`src/rtl/mem_arbiter.sv`:
```
// Two-client round-robin arbiter merging I-cache and D-cache block
// requests onto a single registered L2/memory port.
module mem_arbiter #(
  parameter int ADDR_W = 28,
  parameter int DATA_W = 128
) (
  input  logic              clk,
  input  logic              proc_reset,
  input  logic              i_read,
  input  logic              i_write,
  input  logic [ADDR_W-1:0] i_addr,
  input  logic [DATA_W-1:0] i_wdata,
  output logic [DATA_W-1:0] i_rdata,
  output logic              i_ready,
  input  logic              d_read,
  input  logic              d_write,
  input  logic [ADDR_W-1:0] d_addr,
  input  logic [DATA_W-1:0] d_wdata,
  output logic [DATA_W-1:0] d_rdata,
  output logic              d_ready,
  output logic              mem_read,
  output logic              mem_write,
  output logic [ADDR_W-1:0] mem_addr,
  output logic [DATA_W-1:0] mem_wdata,
  input  logic [DATA_W-1:0] mem_rdata,
  input  logic              mem_ready
);

  typedef enum logic [1:0] {
    IDLE,
    BUSY,
    DONE
  } state_t;

  state_t r_state;
  logic   r_last_d;
  logic   r_fresh;

  logic              w_i_pend;
  logic              w_d_pend;
  logic              w_grant_d;
  logic              w_wr;
  logic [ADDR_W-1:0] w_addr;
  logic [DATA_W-1:0] w_wdata;

  // The last owner may still hold its request in the first idle
  // cycle after its ready pulse; that request is not a new one.
  assign w_i_pend  = (i_read | i_write) & ~(r_fresh & ~r_last_d);
  assign w_d_pend  = (d_read | d_write) & ~(r_fresh & r_last_d);
  assign w_grant_d = w_d_pend & (~w_i_pend | ~r_last_d);
  assign w_wr      = w_grant_d ? d_write : i_write;
  assign w_addr    = w_grant_d ? d_addr  : i_addr;
  assign w_wdata   = w_grant_d ? d_wdata : i_wdata;

  always_ff @(posedge clk or posedge proc_reset) begin
    if (proc_reset) begin
      r_state   <= IDLE;
      r_last_d  <= 1'b1;
      r_fresh   <= 1'b0;
      mem_read  <= 1'b0;
      mem_write <= 1'b0;
      mem_addr  <= '0;
      mem_wdata <= '0;
      i_rdata   <= '0;
      d_rdata   <= '0;
      i_ready   <= 1'b0;
      d_ready   <= 1'b0;
    end else begin
      unique case (r_state)
        IDLE: begin
          r_fresh <= 1'b0;
          if (w_i_pend | w_d_pend) begin
            r_last_d  <= w_grant_d;
            mem_write <= w_wr;
            mem_read  <= ~w_wr;
            mem_addr  <= w_addr;
            mem_wdata <= w_wdata;
            r_state   <= BUSY;
          end
        end
        BUSY: begin
          if (mem_ready) begin
            mem_read  <= 1'b0;
            mem_write <= 1'b0;
            if (mem_read) begin
              if (r_last_d) d_rdata <= mem_rdata;
              else          i_rdata <= mem_rdata;
            end
            if (r_last_d) d_ready <= 1'b1;
            else          i_ready <= 1'b1;
            r_state <= DONE;
          end
        end
        DONE: begin
          i_ready <= 1'b0;
          d_ready <= 1'b0;
          r_fresh <= 1'b1;
          r_state <= IDLE;
        end
        default: r_state <= IDLE;
      endcase
    end
  end

endmodule

```
`config.mk`:
```
export PLATFORM = asap7
export DESIGN_NAME = mem_arbiter
export DESIGN_NICKNAME = d
export VERILOG_FILES = /design/src/rtl/mem_arbiter.sv
export SDC_FILE = /design/constraint.sdc
export NUM_CORES = 1
export LEC_CHECK = 0
export ABC_AREA = 1
export BUFFER_PORTS_ARGS = -buffer_cell BUFx4_ASAP7_75t_R
export CAP_MARGIN = 0
export CORE_AREA = 1 1 28.9 29.1
export CORNER = TC
export DETAILED_ROUTE_END_ITERATION = 16
export DIE_AREA = 0 0 29.9 30.1
export PLACE_DENSITY = 0.67
export SLEW_MARGIN = 40
export SYNTH_ARGS = -nofsm -noshare
export SYNTH_HDL_FRONTEND = slang
export SYNTH_SLANG_ARGS = --single-unit
```
`constraint.sdc`:
```
# times in ps, capacitances in fF
create_clock -name clk -period 4780 [get_ports clk]
set_input_delay 956 -clock clk [delete_from_list [all_inputs] [get_ports clk]]
set_output_delay 956 -clock clk [all_outputs]
set_load 2 [all_outputs]
```
==> impl_metrics.tcl, run 1 <==
set metrics [dict create \
    yosysMostFrequentCell "INVx1" \
    synth_area_leaders "DFFASRHQNx1 47%, OAI21x1 11%, NAND2x1 8.4%" \
    cts_tree "done" \
    fin_area_sq_um 463 \
    period_minus_slack_ps 1283 \
    drt.antenna.violating_nets 0 \
    synth_top_cell_by_area "DFFASRHQNx1" \
    first_pass_iters 4 \
    drive_gt1_frac 0.286 \
    netlist_top_cells_count "584 x INVx1, 420 x DFFASRHQNx1, 321 x NAND2x1, 315 x OAI21x1, 292 x NOR2x1" \
    hp-class "reg -> reg" \
    grt_pass1_wl_um 15300 \
    drc 0 \
    place_inst 4044 \
    nets 4280 \
    die_x_um 29.9 \
    dieArea_sq_um 900 \
    finalCritPeriodShare 0.269 \
    crit_required_ps 4854 \
    power_frac_comb 0.598 \
    pre_cts_slack_ps 3389 \
    seqPwrFrac 0.294 \
    fillers 4249 \
    wl_per_cell_um 2.59 \
    pwr-share-clk 0.108 \
    clk_pin_slew_ps 17 \
    cts_resized 0 \
    setup_tns_ps 0 \
    intPower_mw 0.425 \
    multiInputGateArea_sq_um 137 \
    clk_path_buf_depth 3 \
    io_pins 863 \
    final-hold-violation-count 0 \
    synthCells 2632 \
    ir_worst_vdd_v 0.000677 \
    netSwitchingPower_mw 0.288 \
    root_buffer "BUFx8" \
    initial_utilization 0.433 \
    finalMaxSlewViolations 0 \
    ys_seq_elements 420 \
    relSlewSlack 0.380 \
    overflow 0 \
    p_leak_nw 336 \
    yosys.area.top_type_share 0.475 \
    startpoint_type "input pin" \
    grt_max_degree 126 \
    setup-violations-final 0 \
    critPathMaxFanout 56 \
    status "complete, no violations" \
    async_flop_share 1.00 \
    avgViaCountPerCell 6.50 \
    yosysUniqueCellTypes 21 \
    cts_setup_buffers 0 \
    setup_slack_ps 3497 \
    switching_share 0.404 \
    arrival_ps 1357 \
    drtIter0Drc 447 \
    seqCellArea_sq_um 159 \
    hpwl_um 8160 \
    gp_congestion 0.597 \
    fin_util 0.597 \
    yosys_warnings 1 \
    worst-setup-path-type "in -> reg" \
    clock_latency_ps 97 \
    synth_area_per_cell_sq_um 0.127 \
    endpoint_kind "flop" \
    rsz0062_at_grt "false" \
    grt_pass1_vias 23800 \
    grt_use_total 0.139 \
    synth_ff_type "DFFASRHQNx1" \
    portBuffers 862 \
    num_rows 103 \
    die_y_um 30.1 \
    cap_violations 0 \
    hold_buffers 0 \
    diodes 0 \
    h-tree-depth 1 \
    core_area_sq_um 775 \
    power.density_mw_per_mm2 1540 \
    dpl_cell_area_sq_um 446 \
    ys_seq_area_frac 0.475 \
    fin_skew_ps 10.3 \
    cts_num_sinks 420 \
    vias 26700 \
    netlist_area_sq_um 335 \
    routed_wl_um 10600 \
    area_growth_pct 38.0 \
    max_slew.worst_pin.slew_ps 198 \
    numCtsBuffers 25 \
    fin_cells 4109 \
    max_freq_mhz 779 \
]
## sequential cells by signal, indices dropped and copies added, names as in the netlist
signal / cells
mem_read: 1
mem_wdata: 128
mem_addr: 28
mem_write: 1
i_rdata: 128
d_ready: 1
r_state: 2
d_rdata: 128
r_fresh: 1
r_last_d: 1
i_ready: 1
## power groups by stage
stage / Sequential [mW] / Combinational [mW] / Clock [mW]
floorplan: 0.212 / 0.274 / 0
global placement: 0.212 / 0.409 / 0
detailed placement: 0.212 / 0.420 / 0
CTS: 0.210 / 0.421 / 0.0779
global route: 0.212 / 0.446 / 0.0808
finish: 0.209 / 0.427 / 0.0774
## through the flow
step / hold slack (ps) / total power [mW]
6_report: 70.6 / 0.713
2_1_floorplan: 69.8 / 0.486
4_1_cts: 70.4 / 0.709
5_1_grt: 73.1 / 0.739
3_3_place_gp: 69.8 / 0.621
3_5_place_dp: 70.3 / 0.632
## critical path: stages
cell     delay, ps
BUFx4           25
NAND2x1         14
BUFx3           32
BUFx12f         30
BUFx12f         27
INVx3           63
BUFx3           58
BUFx16f         34
BUFx16f         28
AO21x1          25
AND2x2          19
## layout by cell type (no fill, tap or decap), drive strengths merged
cell	Yosys	routed
BUF	170	954
INV	584	599
DFFASRHQN	420	420
TIEHI	1	420
NAND2	321	321
OAI21	315	315
NOR2	292	292
AO21	258	258
AND2	128	128
OR3	128	128
AOI21	6	6
OAI22	2	2
AO32	2	2
OA21	1	1
AOI22	1	1
AND3	1	1
NOR3	1	1
NAND3	1	1
CKINVDC	0	1
## layer usage
metal | track usage | wire length (um) | up-vias
M1 | - | - | 9862
M7 | 0 | 0 | -
M6 | 0 | 0 | 2
M2 | 0.291 | 3490 | 14200
M4 | 0.109 | 2020 | 478
M5 | 0.0623 | 857 | 8
M3 | 0.235 | 4270 | 2153
## worst paths after layout
path | start | end | slack [ps] | cells past startpoint
max reg2reg | mem_read$_DFFE_PP0P_ | d_rdata[66]$_DFFE_PP0P_ | 4301 | 11
min | i_ready$_DFFE_PP0P_ | i_ready$_DFFE_PP0P_ | 71 | 2
max in group asynchronous | proc_reset | mem_addr[1]$_DFFE_PP0P_ | 3661 | 7
min in group asynchronous | proc_reset | d_rdata[104]$_DFFE_PP0P_ | 870 | 2
min reg2reg | i_ready$_DFFE_PP0P_ | i_ready$_DFFE_PP0P_ | 71 | 2
max | mem_ready | d_rdata[66]$_DFFE_PP0P_ | 3497 | 11
## final cells by class
type | count | area share
inverters | 584 | 0.0554
clock inverters | 16 | 0.00334
clock buffers | 29 | 0.0178
repair buffers | 925 | 0.227
flip-flops and latches | 420 | 0.344
tie cells | 420 | 0.0397
well taps | 258 | 0.0163
multi-input cells | 1457 | 0.296
## cells by family after synthesis
family                 Yosys count  synth area share
other                            1          0.000130
AO/OA/AOI/OAI                  585             0.181
flip-flops                     420             0.475
buffers and inverters          754             0.116
AND/OR/NAND/NOR                872             0.228
Note: power is estimated with default switching activity, not from simulation.
==> run 2, diff against run 1 <==
CORE_AREA = 1 1 28.4 28.6   (was 1 1 28.9 29.1)
DIE_AREA = 0 0 29.4 29.6   (was 0 0 29.9 30.1)
PLACE_DENSITY = 0.72   (was 0.67)
clock period = 1140 ps   (was 4780 ps; I/O delays follow)
==> impl_metrics.tcl, run 2 (synthesis gave the netlist of run 1 again) <==
set metrics [dict create \
    wl_m2_um 3150 \
    grt_pass1_wl_um 14900 \
    wl_m3_um 4340 \
    power.density_mw_per_mm2 6490 \
    clk_pin_slew_ps 17 \
    p_leak_nw 338 \
    drtIter0Drc 544 \
    critPathMaxFanout 53 \
    h-tree-depth 1 \
    grt_use_total 0.139 \
    crit_family "buffers and inverters" \
    die_y_um 29.6 \
    fin_skew_ps 11.6 \
    ir_worst_vdd_v 0.00404 \
    io_pins 863 \
    cp_slowest_cell "BUFx3" \
    finalMaxSlewViolations 0 \
    grt_pass1_vias 23800 \
    gp_congestion 0.609 \
    setup-violations-final 0 \
    hp-class "reg -> reg" \
    layout_commonest_cell "BUFx4" \
    fillers 4085 \
    clock_latency_ps 98 \
    setup_slack_ps 595 \
    overflow 0 \
    first_pass_iters 4 \
    clk_path_buf_depth 3 \
    finalCritPeriodShare 0.478 \
    cp_slowest_stage_delay_ps 71 \
    die_x_um 29.4 \
    cts_setup_buffers 0 \
    diodes 0 \
    p_total_mw 3.01 \
    num_rows 101 \
    seqPwrFrac 0.292 \
    cts_resized 0 \
    route.m4.wl_um 2100 \
    avgViaCountPerCell 6.45 \
    status "complete, no violations" \
    path_buf_inv 7 \
    max_slew.worst_pin.slew_ps 179 \
    crit_chain "BUFx4 > NAND2x1 > BUFx3 > BUFx16f > INVx3 > BUFx3 > BUFx16f > BUFx12 > AO21x1 > AND2x2" \
    drive_gt1_frac 0.286 \
    wl_per_cell_um 2.52 \
    period_minus_slack_ps 545 \
    crit_required_ps 1214 \
    arrival_ps 619 \
    core_area_sq_um 745 \
    root_buffer "BUFx8" \
    cts_num_sinks 420 \
    routed_wl_um 10300 \
    drt.antenna.violating_nets 0 \
    cap_violations 0 \
    cts_tree "done" \
    top_regs "d_rdata (128), i_rdata (128), mem_wdata (128)" \
    switching_share 0.399 \
    power_frac_comb 0.596 \
    initial_utilization 0.450 \
    max_freq_mhz 1830 \
    rsz0062_at_grt "false" \
    worst-setup-path-type "in -> reg" \
    nets 4281 \
    intPower_mw 1.81 \
    setup_tns_ps 0 \
    hold_buffers 0 \
    final-hold-violation-count 0 \
    endpoint_kind "flop" \
    relSlewSlack 0.440 \
    final_cell_mix "866 x BUFx4, 581 x INVx1, 420 x DFFASRHQNx1, 420 x TIEHIx1, 321 x NAND2x1" \
    vias 26500 \
    area_growth_pct 38.3 \
    netSwitchingPower_mw 1.20 \
    portBuffers 862 \
    pwr-share-clk 0.113 \
    numCtsBuffers 25 \
    dieArea_sq_um 870 \
    pre_cts_slack_ps 466 \
    grt_max_degree 135 \
    hpwl_um 7930 \
    drc 0 \
    startpoint_type "input pin" \
]
[run 2: metrics by stage]
step | util | hold slack [ps] | instances | area (sq um)
final | 0.622 | 68.7 | 4105 | 464
after global routing | 0.622 | 70.8 | 4105 | 464
after CTS | 0.610 | 69.8 | 4081 | 455
after detailed placement | 0.596 | 69.8 | 4036 | 444
after global placement | 0.588 | 68.5 | 4017 | 438
after floorplan | - | 69.8 | 3051 | 354
[run 2: layout make-up]
cell class                      instances  area [sq um]  area share
Tie cell                              420          18.4      0.0396
Multi-Input combinational cell       1457           137       0.296
Clock buffer                           39          9.67      0.0208
Inverter                              584          25.7      0.0554
Timing Repair Buffer                  926           105       0.227
Tap cell                              253          7.38      0.0159
Clock inverter                          6         0.802     0.00173
Sequential cell                       420           159       0.343
[run 2: power groups by stage]
stage / clock, mW / sequential (mW) / combinational [mW]
after global placement: 0 / 0.886 / 1.71
after CTS: 0.341 / 0.880 / 1.75
after detailed placement: 0 / 0.889 / 1.75
after global routing: 0.352 / 0.888 / 1.87
final: 0.339 / 0.878 / 1.79
after floorplan: 0 / 0.882 / 1.15
[run 2: layer usage]
layer,vias to the layer above,global-route usage
M1,9864,-
M2,14100,0.286
M3,2101,0.245
M4,452,0.113
M5,6,0.0541
M6,2,0
M7,-,0
[run 2: worst paths after layout]
kind	startpoint	endpoint	slack, ps	depth (start not counted)
min reg2reg	d_ready$_DFFE_PP0P_	d_ready$_DFFE_PP0P_	69	2
max reg2reg	r_last_d$_DFFE_PP1P_	d_rdata[38]$_DFFE_PP0P_	643	8
min in group asynchronous	proc_reset	i_rdata[9]$_DFFE_PP0P_	143	2
max	mem_ready	d_rdata[92]$_DFFE_PP0P_	595	10
max in group asynchronous	proc_reset	mem_wdata[80]$_DFFE_PP0P_	724	6
min	d_ready$_DFFE_PP0P_	d_ready$_DFFE_PP0P_	69	2
[run 2: tightest hold or removal path, delay by kind of cell, from the launching register on]
family          cells  cell delay (ps)
compound gates      1               20
buf+inv             1               10
flops               1               53
==> run 3, diff against run 2 <==
clock period = 465 ps   (was 1140 ps; I/O delays follow)
==> impl_metrics.tcl, run 3 (synthesis gave the netlist of run 1 again) <==
set metrics [dict create \
    status "complete, no violations" \
    cts_tree "done" \
    nets 4261 \
    first_pass_iters 4 \
    cts_resized 0 \
    cp_slowest_cell "DFFASRHQNx1" \
    period_minus_slack_ps 412 \
    grt_max_degree 159 \
    final_cell_mix "862 x BUFx4, 581 x INVx1, 420 x DFFASRHQNx1, 420 x TIEHIx1, 321 x NAND2x1" \
    place_inst 4025 \
    worst-setup-path-type "reg -> reg" \
    drtIter0Drc 562 \
    startpoint_type "flop" \
    critPathMostFrequentCell "NOR2x1" \
    fin_skew_ps 8.38 \
    wl_per_cell_um 2.52 \
    root_buffer "BUFx8" \
    holdWs_ps 6.49 \
    die_x_um 29.4 \
    max_slew.worst_pin.slew_ps 229 \
    numCtsBuffers 24 \
    ir_worst_vdd_v 0.0114 \
    setup_tns_ps 0 \
    hpwl_um 7740 \
    routed_wl_um 10300 \
    cts_setup_buffers 0 \
    dpl_cell_area_sq_um 441 \
    drt.antenna.violating_nets 0 \
    cap_violations 0 \
    portBuffers 862 \
    hold_buffers 0 \
    dieArea_sq_um 870 \
    rsz0062_at_grt "false" \
    setup-violations-final 0 \
    hp-class "in -> async" \
    clk_pin_slew_ps 18 \
    arrival_ps 485 \
    clk_path_buf_depth 3 \
    gp_congestion 0.606 \
    p_leak_nw 328 \
    relSlewSlack 0.285 \
    grt_pass1_wl_um 14900 \
    diodes 0 \
    endpoint_kind "flop" \
    cts_num_sinks 420 \
    layout_commonest_cell "BUFx4" \
    die_y_um 29.6 \
    io_pins 863 \
    fin_util 0.615 \
    vias 26600 \
    finalCritPeriodShare 0.887 \
    power.density_mw_per_mm2 15900 \
    cp_slowest_stage_delay_ps 69 \
    crit_required_ps 538 \
    num_rows 101 \
    drc 0 \
    overflow 0 \
    critPathMaxFanout 100 \
    h-tree-depth 1 \
    crit_chain "INVx1 > NOR2x1 > NAND2x1 > NOR2x1 > BUFx24 > BUFx24 > NOR2x1 > AO21x1" \
    grt_pass1_vias 23800 \
    grt_use_total 0.138 \
    fin_cells 4084 \
    fin_area_sq_um 458 \
    area_growth_pct 36.5 \
    avgViaCountPerCell 6.50 \
    finalMaxSlewViolations 0 \
    final-hold-violation-count 0 \
    drive_gt1_frac 0.282 \
    top_regs "d_rdata (128), i_rdata (128), mem_wdata (128)" \
    clock_latency_ps 96 \
    max_freq_mhz 2420 \
    initial_utilization 0.450 \
    core_area_sq_um 745 \
]
[run 3: changes by cell type in the layout (fill, tap and decap cells not counted), sizes merged]
cell     before  now
BUF         965  942
CKINVDC       1    0
INV         589  592
[run 3: report_power, final]
group	leakage, nW	total (mW)	switching, mW	internal (mW)
Clock	15.1	0.817	0.396	0.420
Sequential	74.3	2.15	0.241	1.91
Combinational	239	4.33	2.30	2.03
[run 3: area by class of cell]
type                            count  area [sq um]
Fill cell                        3994           287
Sequential cell                   420           159
Multi-Input combinational cell   1457           137
Timing Repair Buffer              907           100
Inverter                          584          25.7
Tie cell                          420          18.4
Clock buffer                       35          9.17
Tap cell                          253          7.38
Clock inverter                      8         0.729
[run 3: per-stage QoR]
| step | power (mW) | setup WS (ps) |
|---|---|---|
| final | 7.30 | 52.6 |
| after global routing | 7.55 | 58.6 |
| after CTS | 7.19 | 98.1 |
| after detailed placement | 6.39 | 97.9 |
| after global placement | 6.36 | 98.9 |
| after floorplan | 4.97 | 47.6 |
[run 3: critical path: cells and delay by family (launching register included)]
| family | cells | cell delay [ps] |
|---|---|---|
| compound gates | 1 | 22 |
| buf+inv | 3 | 114 |
| flops | 1 | 69 |
| simple gates | 4 | 109 |
[run 3: metal layers]
layer  routed length, um  GRT usage  vias up  part of all wire
M7                     0          0        -                 0
M6                     3          0        0           0.00029
M5                   771     0.0554        4             0.075
M4                  2030      0.108      513              0.20
M3                  4290      0.244     2072              0.42
M2                  3220      0.287    14200              0.31
M1                     -          -     9823                 -
[run 3: path summary, 6_finish.rpt]
kind	startpoint	to	slack [ps]	cells past startpoint
max	r_state[1]$_DFFE_PP0P_	i_rdata[36]$_DFFE_PP0P_	53	8
min	proc_reset	mem_wdata[89]$_DFFE_PP0P_	6	2
max reg2reg	r_state[1]$_DFFE_PP0P_	i_rdata[36]$_DFFE_PP0P_	53	8
min reg2reg	i_ready$_DFFE_PP0P_	i_ready$_DFFE_PP0P_	69	2
max in group asynchronous	proc_reset	mem_wdata[79]$_DFFE_PP0P_	291	4
min in group clk	d_wdata[67]	mem_wdata[67]$_DFFE_PP0P_	21	3
